## config.mk

```make
export PLATFORM = ihp-sg13g2
export DESIGN_NAME = router_input_unit
export DESIGN_NICKNAME = d
export VERILOG_FILES = /design/src/rtl/router_pkg.sv /design/src/rtl/router_flit_fifo.sv /design/src/rtl/router_input_unit.sv
export SDC_FILE = /design/constraint.sdc
export NUM_CORES = 1
export LEC_CHECK = 0
export CORE_MARGIN = 20
export CORE_UTILIZATION = 62
export DETAILED_ROUTE_END_ITERATION = 6
export DONT_BUFFER_PORTS = 1
export PLACE_DENSITY = 0.86
export SLEW_MARGIN = 30
export SYNTH_ARGS = -nofsm -noshare
export SYNTH_HDL_FRONTEND = slang
export SYNTH_SLANG_ARGS = --single-unit
```

## constraint.sdc

```tcl
create_clock -name clk -period 1.8 [get_ports clk]
set_input_delay 0.09 -clock clk [delete_from_list [all_inputs] [get_ports clk]]
set_output_delay 0.09 -clock clk [all_outputs]
set_load 0.005 [all_outputs]
```

## src/rtl/router_pkg.sv

```systemverilog
// Shared types and helpers for the lookahead router input stage.
// Holds the direction encoding, the flit layout and the XY next-hop computation.
package router_pkg;

    localparam int COORD_W   = 3;
    localparam int PAYLOAD_W = 32;
    localparam int NUM_PORTS = 5;

    typedef enum logic [2:0] {
        N = 3'd0,
        S = 3'd1,
        W = 3'd2,
        E = 3'd3,
        L = 3'd4
    } dir_t;

    typedef enum logic {
        ST_IDLE   = 1'b0,
        ST_ACTIVE = 1'b1
    } state_t;

    typedef struct packed {
        logic                 head;
        logic                 tail;
        dir_t                 route;
        logic [COORD_W-1:0]   dst_x;
        logic [COORD_W-1:0]   dst_y;
        logic [PAYLOAD_W-1:0] payload;
    } flit_t;

    // Codes 5-7 carry no direction and are folded onto the local port.
    function automatic dir_t norm_dir(input logic [2:0] code);
        dir_t d;
        case (code)
            3'd0:    d = N;
            3'd1:    d = S;
            3'd2:    d = W;
            3'd3:    d = E;
            default: d = L;
        endcase
        return d;
    endfunction

    function automatic dir_t next_route_xy(
        input dir_t               dir,
        input logic [COORD_W-1:0] lx,
        input logic [COORD_W-1:0] ly,
        input logic [COORD_W-1:0] dx,
        input logic [COORD_W-1:0] dy
    );
        logic [COORD_W-1:0] nx;
        logic [COORD_W-1:0] ny;
        dir_t               nxt;
        nx = lx;
        ny = ly;
        case (dir)
            N:       ny = ly - COORD_W'(1);
            S:       ny = ly + COORD_W'(1);
            W:       nx = lx - COORD_W'(1);
            E:       nx = lx + COORD_W'(1);
            default: begin
                nx = lx;
                ny = ly;
            end
        endcase
        if (dir == L)       nxt = L;
        else if (dx > nx)   nxt = E;
        else if (dx < nx)   nxt = W;
        else if (dy > ny)   nxt = S;
        else if (dy < ny)   nxt = N;
        else                nxt = L;
        return nxt;
    endfunction

endpackage

```

## src/rtl/router_flit_fifo.sv

```systemverilog
// Flit FIFO with wrap-bit pointers; a full FIFO refuses pushes even when popping.
// Push/pop requests are masked internally against full/empty.
module router_flit_fifo
    import router_pkg::*;
#(
    parameter int DEPTH = 4
) (
    input  logic  clk,
    input  logic  rst_n,
    input  logic  push_i,
    input  flit_t wdata_i,
    input  logic  pop_i,
    output flit_t rdata_o,
    output logic  full_o,
    output logic  empty_o
);

    localparam int AW = $clog2(DEPTH);

    flit_t         mem_q [DEPTH];
    logic [AW:0]   wr_ptr_q;
    logic [AW:0]   rd_ptr_q;
    logic          push_s;
    logic          pop_s;

    assign full_o  = (wr_ptr_q[AW] != rd_ptr_q[AW]) && (wr_ptr_q[AW-1:0] == rd_ptr_q[AW-1:0]);
    assign empty_o = (wr_ptr_q == rd_ptr_q);
    assign push_s  = push_i && !full_o;
    assign pop_s   = pop_i && !empty_o;
    assign rdata_o = mem_q[rd_ptr_q[AW-1:0]];

    // pointer update
    always_ff @(posedge clk or negedge rst_n) begin
        if (!rst_n) begin
            wr_ptr_q <= '0;
            rd_ptr_q <= '0;
        end else begin
            if (push_s) wr_ptr_q <= wr_ptr_q + (AW+1)'(1);
            if (pop_s)  rd_ptr_q <= rd_ptr_q + (AW+1)'(1);
        end
    end

    // storage write
    always_ff @(posedge clk) begin
        if (push_s) mem_q[wr_ptr_q[AW-1:0]] <= wdata_i;
    end

endmodule

```

## src/rtl/router_input_unit.sv

```systemverilog
// Input port of the lookahead router: buffers flits, holds a one-hot output request per packet,
// pops on grant and rewrites the lookahead route field of forwarded head flits.
module router_input_unit
    import router_pkg::*;
#(
    parameter int DEPTH = 4
) (
    input  logic               clk,
    input  logic               rst_n,
    input  logic [COORD_W-1:0] local_x,
    input  logic [COORD_W-1:0] local_y,
    input  flit_t              in_flit,
    input  logic               in_valid,
    output logic               in_ready,
    output logic [4:0]         request,
    input  logic [4:0]         grant,
    input  logic [4:0]         out_ready,
    output flit_t              out_flit,
    output logic               forwarding_head,
    output logic               forwarding_tail,
    output logic               err_orphan
);

    state_t     state_q;
    dir_t       dir_q;
    flit_t      front_s;
    logic       full_s;
    logic       empty_s;
    logic       pop_s;
    logic       fire_s;
    logic       orphan_s;
    logic [4:0] req_s;
    dir_t       front_dir_s;
    dir_t       cur_dir_s;
    flit_t      out_flit_s;

    router_flit_fifo #(.DEPTH(DEPTH)) u_fifo (
        .clk     (clk),
        .rst_n   (rst_n),
        .push_i  (in_valid),
        .wdata_i (in_flit),
        .pop_i   (pop_s),
        .rdata_o (front_s),
        .full_o  (full_s),
        .empty_o (empty_s)
    );

    // request, fire and orphan-drop decode for the current front flit
    always_comb begin
        front_dir_s = norm_dir(front_s.route);
        req_s       = 5'b00000;
        orphan_s    = 1'b0;
        if (state_q == ST_ACTIVE) begin
            cur_dir_s = dir_q;
            req_s     = 5'b00001 << dir_q;
        end else begin
            cur_dir_s = front_dir_s;
            if (!empty_s && front_s.head) begin
                req_s = 5'b00001 << front_dir_s;
            end else if (!empty_s) begin
                orphan_s = 1'b1;
            end else begin
                req_s = 5'b00000;
            end
        end
        fire_s = !empty_s && req_s[cur_dir_s] && grant[cur_dir_s] && out_ready[cur_dir_s];
        pop_s  = fire_s || orphan_s;
    end

    // A head seen while a packet is open is passed through as a body flit.
    always_comb begin
        out_flit_s = front_s;
        if ((state_q == ST_IDLE) && front_s.head) begin
            out_flit_s.route = next_route_xy(front_dir_s, local_x, local_y,
                                             front_s.dst_x, front_s.dst_y);
        end else begin
            out_flit_s.route = front_s.route;
        end
    end

    assign in_ready        = !full_s;
    assign request         = req_s;
    assign out_flit        = out_flit_s;
    assign forwarding_head = fire_s && front_s.head && (state_q == ST_IDLE);
    assign forwarding_tail = fire_s && front_s.tail;
    assign err_orphan      = orphan_s;

    // packet state: open on a non-tail head fire, close on tail fire
    always_ff @(posedge clk or negedge rst_n) begin
        if (!rst_n) begin
            state_q <= ST_IDLE;
            dir_q   <= L;
        end else begin
            case (state_q)
                ST_IDLE: begin
                    if (fire_s && !front_s.tail) begin
                        state_q <= ST_ACTIVE;
                        dir_q   <= front_dir_s;
                    end else begin
                        state_q <= ST_IDLE;
                    end
                end
                ST_ACTIVE: begin
                    if (fire_s && front_s.tail) state_q <= ST_IDLE;
                    else                        state_q <= ST_ACTIVE;
                end
                default: state_q <= ST_IDLE;
            endcase
        end
    end

endmodule

```

* Yosys cells after proc, flatten, opt, wreduce, memory -nomap -nowiden *
Memories as Yosys holds them, arrays and structs flattened.
Index checks and enable logic that the tools add are counted.

operators by class
  bitwise gates (word level) = 1
  $add $sub $neg = 6
  $lt $le $gt $ge = 5
  shifts and indexed selects = 2
  reduce and logical (&&, ||, !) cells = 19
  equality and inequality tests = 10
  muxes and demuxes = 28

operators by type and width
  operator               count
  $mux W3                9
  $add A3 B1 Y3 const B  4
  $eq A3 B2 Y1 const B   4
  $logic_and A1 B1 Y1    12
  $pmux W3 S2            2
  $pmux W3 S4            1
  $mux W1                10
  $mux W5                2
  $shl A1 B3 Y5 const A  2
  $bmux W1 S3            3
  $eq A3 B1 Y1 const B   2
  $gt A3 B3 Y1           2
  $logic_not A3 Y1       2
  $lt A3 B3 Y1           2
  $sub A3 B1 Y3 const B  2
  $lt A3 B4 Y1 const B   1
  $eq A3 B3 Y1           1
  $eq A3 B3 Y1 const B   1
  $logic_not A1 Y1       3
  $eq A2 B2 Y1           1
  $pmux W1 S2            1
  $reduce_and A2 Y1      1
  $logic_or A1 B1 Y1     1
  $ne A1 B1 Y1           1
  $not A1 Y1             1

word-level totals
  bits in writable memories = 172
  output and inout bits = 52
  register bits after elaboration = 10
  logic and storage cells = 76
  memories = 1

memories
  name          words  width  rd ports  clocked after Yosys merged registers in  write ports  line                    source
  u_fifo.mem_q  4      43     1         0                                        1            router_flit_fifo.sv:20  flit_t mem_q [DEPTH];

* Depth between registers and ports, before layout *
An unclocked memory read counts as a cell.

  depth after elaboration = 14
  mapped depth = 11

* Hierarchy *
A second synthesis with hierarchy kept.

second synthesis, totals
  cells, all modules = 588
  area total of the unflattened synthesis = 15,950.3 um^2

modules (own cells, without submodules)
  module             area an instance (um^2)  seq. area each (um^2)  cells an instance  instances
  router_flit_fifo   14,370.0                 8,720.0                458                1
  router_input_unit  1,580.3                  196.0                  130                1

* Least setup slack after synthesis *
Ideal clock, no wire load.

  path type = register to register
  start = reg u_fifo.rd_ptr_q[0]
  end = reg dir_q[0]
  required time = 1,678 ps
  clock period less this slack = 1,506 ps
  stages on the path, launching flop included = 10
  path buffers = 2
  arrival = 1,384 ps
  slack = 294 ps
  cell sequence = dfrbpq_1 -> buf_16 -> mux4_1 -> buf_8 -> a21oi_2 -> nand3_1 -> o21ai_1 -> a22oi_1 -> nor4_2 -> mux2_1

on the way
  word-level cells in the longest chain between the ends = 13
  elaborated cells on any way between the ends = 25
  those cells by class = 4 x eq/ne; 1 x shift; 10 x mux; 9 x reduce/logical; 1 x memory

ends and longest elaborated chain
  item                                        line                     source
  start, declared                             router_flit_fifo.sv:22   logic [AW:0] rd_ptr_q;
  start signal, assigned                      router_flit_fifo.sv:39   if (pop_s) rd_ptr_q <= rd_ptr_q + (AW+1)'(1);
  $mem_v2 Z4 W43                              -
  $eq A3 B2 Y1, or another cell as far along  router_pkg.sv:34         case (code)
  $pmux W3 S4                                 router_pkg.sv:34
  $shl A1 B3 Y5                               router_input_unit.sv:59  req_s = 5'b00001 << front_dir_s;
  $mux W5                                     router_input_unit.sv:58  if (!empty_s && front_s.head) begin
  $mux W5                                     router_input_unit.sv:53  if (state_q == ST_ACTIVE) begin
  $bmux W1 S3                                 router_input_unit.sv:66  fire_s = !empty_s && req_s[cur_dir_s] && grant[cur_dir_s] && out_ready[cur_dir_s];
  $mux W1 (not written as such)               router_input_unit.sv:66
  $logic_and A1 B1 Y1 (3 in series)           router_input_unit.sv:66
  $logic_and A1 B1 Y1                         router_input_unit.sv:96  if (fire_s && !front_s.tail) begin
  $reduce_and A2 Y1 (no source line)          -
  end signal, assigned                        router_input_unit.sv:98  dir_q <= front_dir_s;
  end, declared                               router_input_unit.sv:25  dir_t dir_q;

Several ways; a longest one is shown, not always the timed one. The select of a mux whose other input is x is not followed.
A chain may end at the register's enable or synchronous reset.

==> metrics.md <==
| Metric | Value |
|---|---|
| Top Ports | `114` |
| Final Hold Fails | `0` |
| Max-Cap Viols | `0` |
| Peak supply drop | `10.1 mV` |
| Syn Inst Count | `620` |
| CTS tree | `built` |
| Initial DRC count | `258` |
| Ys Warns | `1` |
| Wire length per cell | `32.0 um` |
| Total power | `20.0 mW` |
| Core Area | `24800 sq um` |
| Worst-path maximum fanout | `6` |
| Unique masters post-synth | `35` |
| Worst-path clk slew | `30 ps` |
| Critical Path End Type | `output port` |
| Grt total ovfl | `0` |
| Outcome | `finished, violations left` |
| Synthesized area | `16000 sq um` |
| Vias in the first global route | `6171` |
| Worst reg2reg startpoint | `u_fifo.rd_ptr_q[0]` |
| Routed wire length | `29900 um` |
| RD Place Congestion | `0.513` |
| DRC viols | `0` |
| # Taps | `0` |
| First-pass GRT wire length | `45400 um` |
| HPWL Detailed | `21900 um` |
| Slowest stage delay, CP | `300 ps` |
| Initial antenna violation count | `0` |
| Final max-slew violation count | `0` |
| H-tree levels | `5` |
| ANT cells | `0` |
| Pleak | `485 nW` |
| WS Path Type | `reg -> out` |
| Pins over their fanout limit | `1` |
| Post-layout worst setup margin | `-134 ps` |
| Global-route total usage across every layer | `9.92%` |
| Min Tclk post-route | `1930 ps` |
| Arr. time, crit path | `1840 ps` |
| Period utilization | `107%` |
| Sequential area share after synthesis | `55.8%` |
| Post-synth top area cell | `dfrbpq_1` |
| Number of fill cells | `813` |
| CTS Buf Count | `49` |
| Setup-failing EPs final | `9` |
| Root buffer cell | `buf_8` |
| Slowest-stage cell, CP | `mux4_1` |
| Placed cell count | `803` |
| Die Footprint | `40200 sq um` |
| Largest net degree at the start of global routing | `17` |
| Post-route ant nets | `0` |
| Hold Path Class | `in -> async` |
| Critical R2R Capture | `u_fifo.rd_ptr_q[2]` |
| Required @ worst endpoint | `1710 ps` |
| Skew final | `14.3 ps` |
| F_max | `517 MHz` |
| Seq cells post-synth | `182` |
| P&R area growth vs syn | `24.7%` |
| Worst-Skew Late Latency | `370 ps` |
| Nets | `989` |
| CTS sink cnt | `182` |
| Worst-Margin Slew | `284 ps` |
| Register-to-Register Path Depth | `12` |
| Worst setup SP type | `flop` |
| Die width | `200 um` |
| Vias per inst | `6.17` |
| CP Cell Sequence | `buf_8 -> mux4_1 -> buf_1 -> buf_2 -> nor4_2 -> o21ai_1 -> a21oi_1 -> nor3_2 -> a221oi_1 -> nand4_1 -> nand3_1` |
| Pwr dens | `1000 nW/um^2` |
| Mean Syn Cell Area | `25.8 sq um` |
| Share of cells above drive strength 1 | `11.8%` |
| CTS max path bufs | `3` |
| Post-Layout Cell Count | `935` |
| Vias | `5765` |
| IO buf count | `0` |
| Initial Util | `64.5%` |
| Reg2Reg Setup Slack | `-40 ps` |
| TritonRoute pass-1 iters | `4` |
| Largest cells by area after synthesis | `dfrbpq_1 (56%), mux2_1 (21%), mux4_1 (10%)` |
| Die Ht | `200 um` |
| Row cnt | `41` |
| RSZ-0062 raised after global routing | `true` |
| Rel. slew slack | `88.7%` |
| Yosys top cell area share | `55.8%` |
| Failing checks | `fanout limit, setup timing` |
-- report_power, final --
group          switching (mW)  internal (mW)
Combinational            2.93           3.94
Sequential              0.840           8.33
Clock                    1.27           2.65
Total                    5.05           14.9
-- through the flow --
stage                     setup TNS [ps]  area, sq um  hold slack, ps  utilization [%]  setup slack (ps)
after global routing               -1500        19900             204             80.4              -337
after floorplan                        0        17200             187                -               294
after global placement                 0        17200             193             69.5               133
after CTS                           -363        19800             240             80.1              -132
after detailed placement               0        17200             191             69.5              52.8
final                               -421        19900             246             80.4              -134
-- synthesized netlist by cell type, drive strengths merged --
| cell | instances |
|---|---|
| a21o | 3 |
| a21oi | 6 |
| a221oi | 2 |
| a22oi | 6 |
| and2 | 9 |
| and3 | 1 |
| and4 | 1 |
| buf | 49 |
| dfrbpq | 182 |
| inv | 9 |
| mux2 | 182 |
| mux4 | 43 |
| nand2 | 20 |
| nand2b | 7 |
| nand3 | 13 |
| nand3b | 3 |
| nand4 | 9 |
| nor2 | 17 |
| nor2b | 10 |
| nor3 | 7 |
| nor4 | 2 |
| o21ai | 15 |
| or2 | 3 |
| or3 | 2 |
| tiehi | 1 |
| xnor2 | 14 |
| xor2 | 4 |
-- routing by layer --
layer,part of all wire [%],track usage [%],vias to the layer above,routed length [um]
Metal4,3.9,0.0668,0,1170
Metal1,-,-,2906,-
Metal2,54,25.6,2682,16200
Metal3,42,15.2,177,12500
Metal5,0,0,-,0
-- kinds of logic after synthesis --
group,Yosys count,share of synthesized area (%)
AOI/OAI and AO/OA,32,2.06
muxes,225,30.9
other,1,0.0455
DFF,182,55.8
buffers and inverters,58,3.58
xor gates and xnor gates,18,1.64
and+or+nand+nor,104,5.90
-- final cells by class --
type | instances | area (sq um) | area share [%]
Clock buffer | 49 | 1500 | 7.55
Timing Repair Buffer | 134 | 1620 | 8.13
Multi-Input combinational cell | 379 | 6520 | 32.7
Clock inverter | 10 | 54.4 | 0.273
Tie cell | 172 | 1250 | 6.27
Sequential cell | 182 | 8920 | 44.8
Inverter | 9 | 49.0 | 0.246
-- critical path, delay by kind of cell (launching register included) --
family	cells	cell delay [ps]
compound gates	3	360
buf+inv	3	270
flops	1	200
mux	1	300
simple gates	4	350
-- cells in the final DEF (no fill, tap or decap), types with 3 or more instances in the layout --
master and n:
dlygate4sd3_1 45, a22oi_1 6, and2_1 9, xor2_1 4
nand4_1 9, buf_2 31, tiehi 172, o21ai_1 15
buf_8 41, buf_4 7, nor3_1 5, a21oi_1 4
nand3b_1 3, xnor2_1 14, nand2b_1 7, nor2_1 15
mux4_1 43, a21o_1 3, nand3_1 13, mux2_1 182
nor2b_1 8, buf_16 16, buf_1 43, nand2_1 18
dfrbpq_1 180, inv_1 19
-- state kept, by name (all words and copies together), names as in the netlist --
register	cells
dir_q	3
u_fifo.rd_ptr_q	3
u_fifo.mem_q	172
u_fifo.wr_ptr_q	3
state_q	1
-- timing repair --
action                                  4_1_cts  5_1_grt
hold endpoints to repair                    184        0
gates resized for setup                      30       14
endpoints found under the setup margin       18       49
pin swaps                                    19       15
hold buffers                                 45        0
setup buffers                                26        5
gates cloned                                  0        0
-- worst max path at each step --
stage                                endpoint  slack [ps]          startpoint
final                            out_flit[38]        -130  u_fifo.rd_ptr_q[0]
after global routing             out_flit[38]        -340  u_fifo.rd_ptr_q[0]
after CTS                        out_flit[38]        -130  u_fifo.rd_ptr_q[0]
after detailed placement   u_fifo.mem_q[1][0]          50  u_fifo.rd_ptr_q[1]
after global placement    u_fifo.mem_q[1][12]         130  u_fifo.rd_ptr_q[1]
after floorplan                      dir_q[0]         290  u_fifo.rd_ptr_q[0]
(Power assumes the default switching activity.)
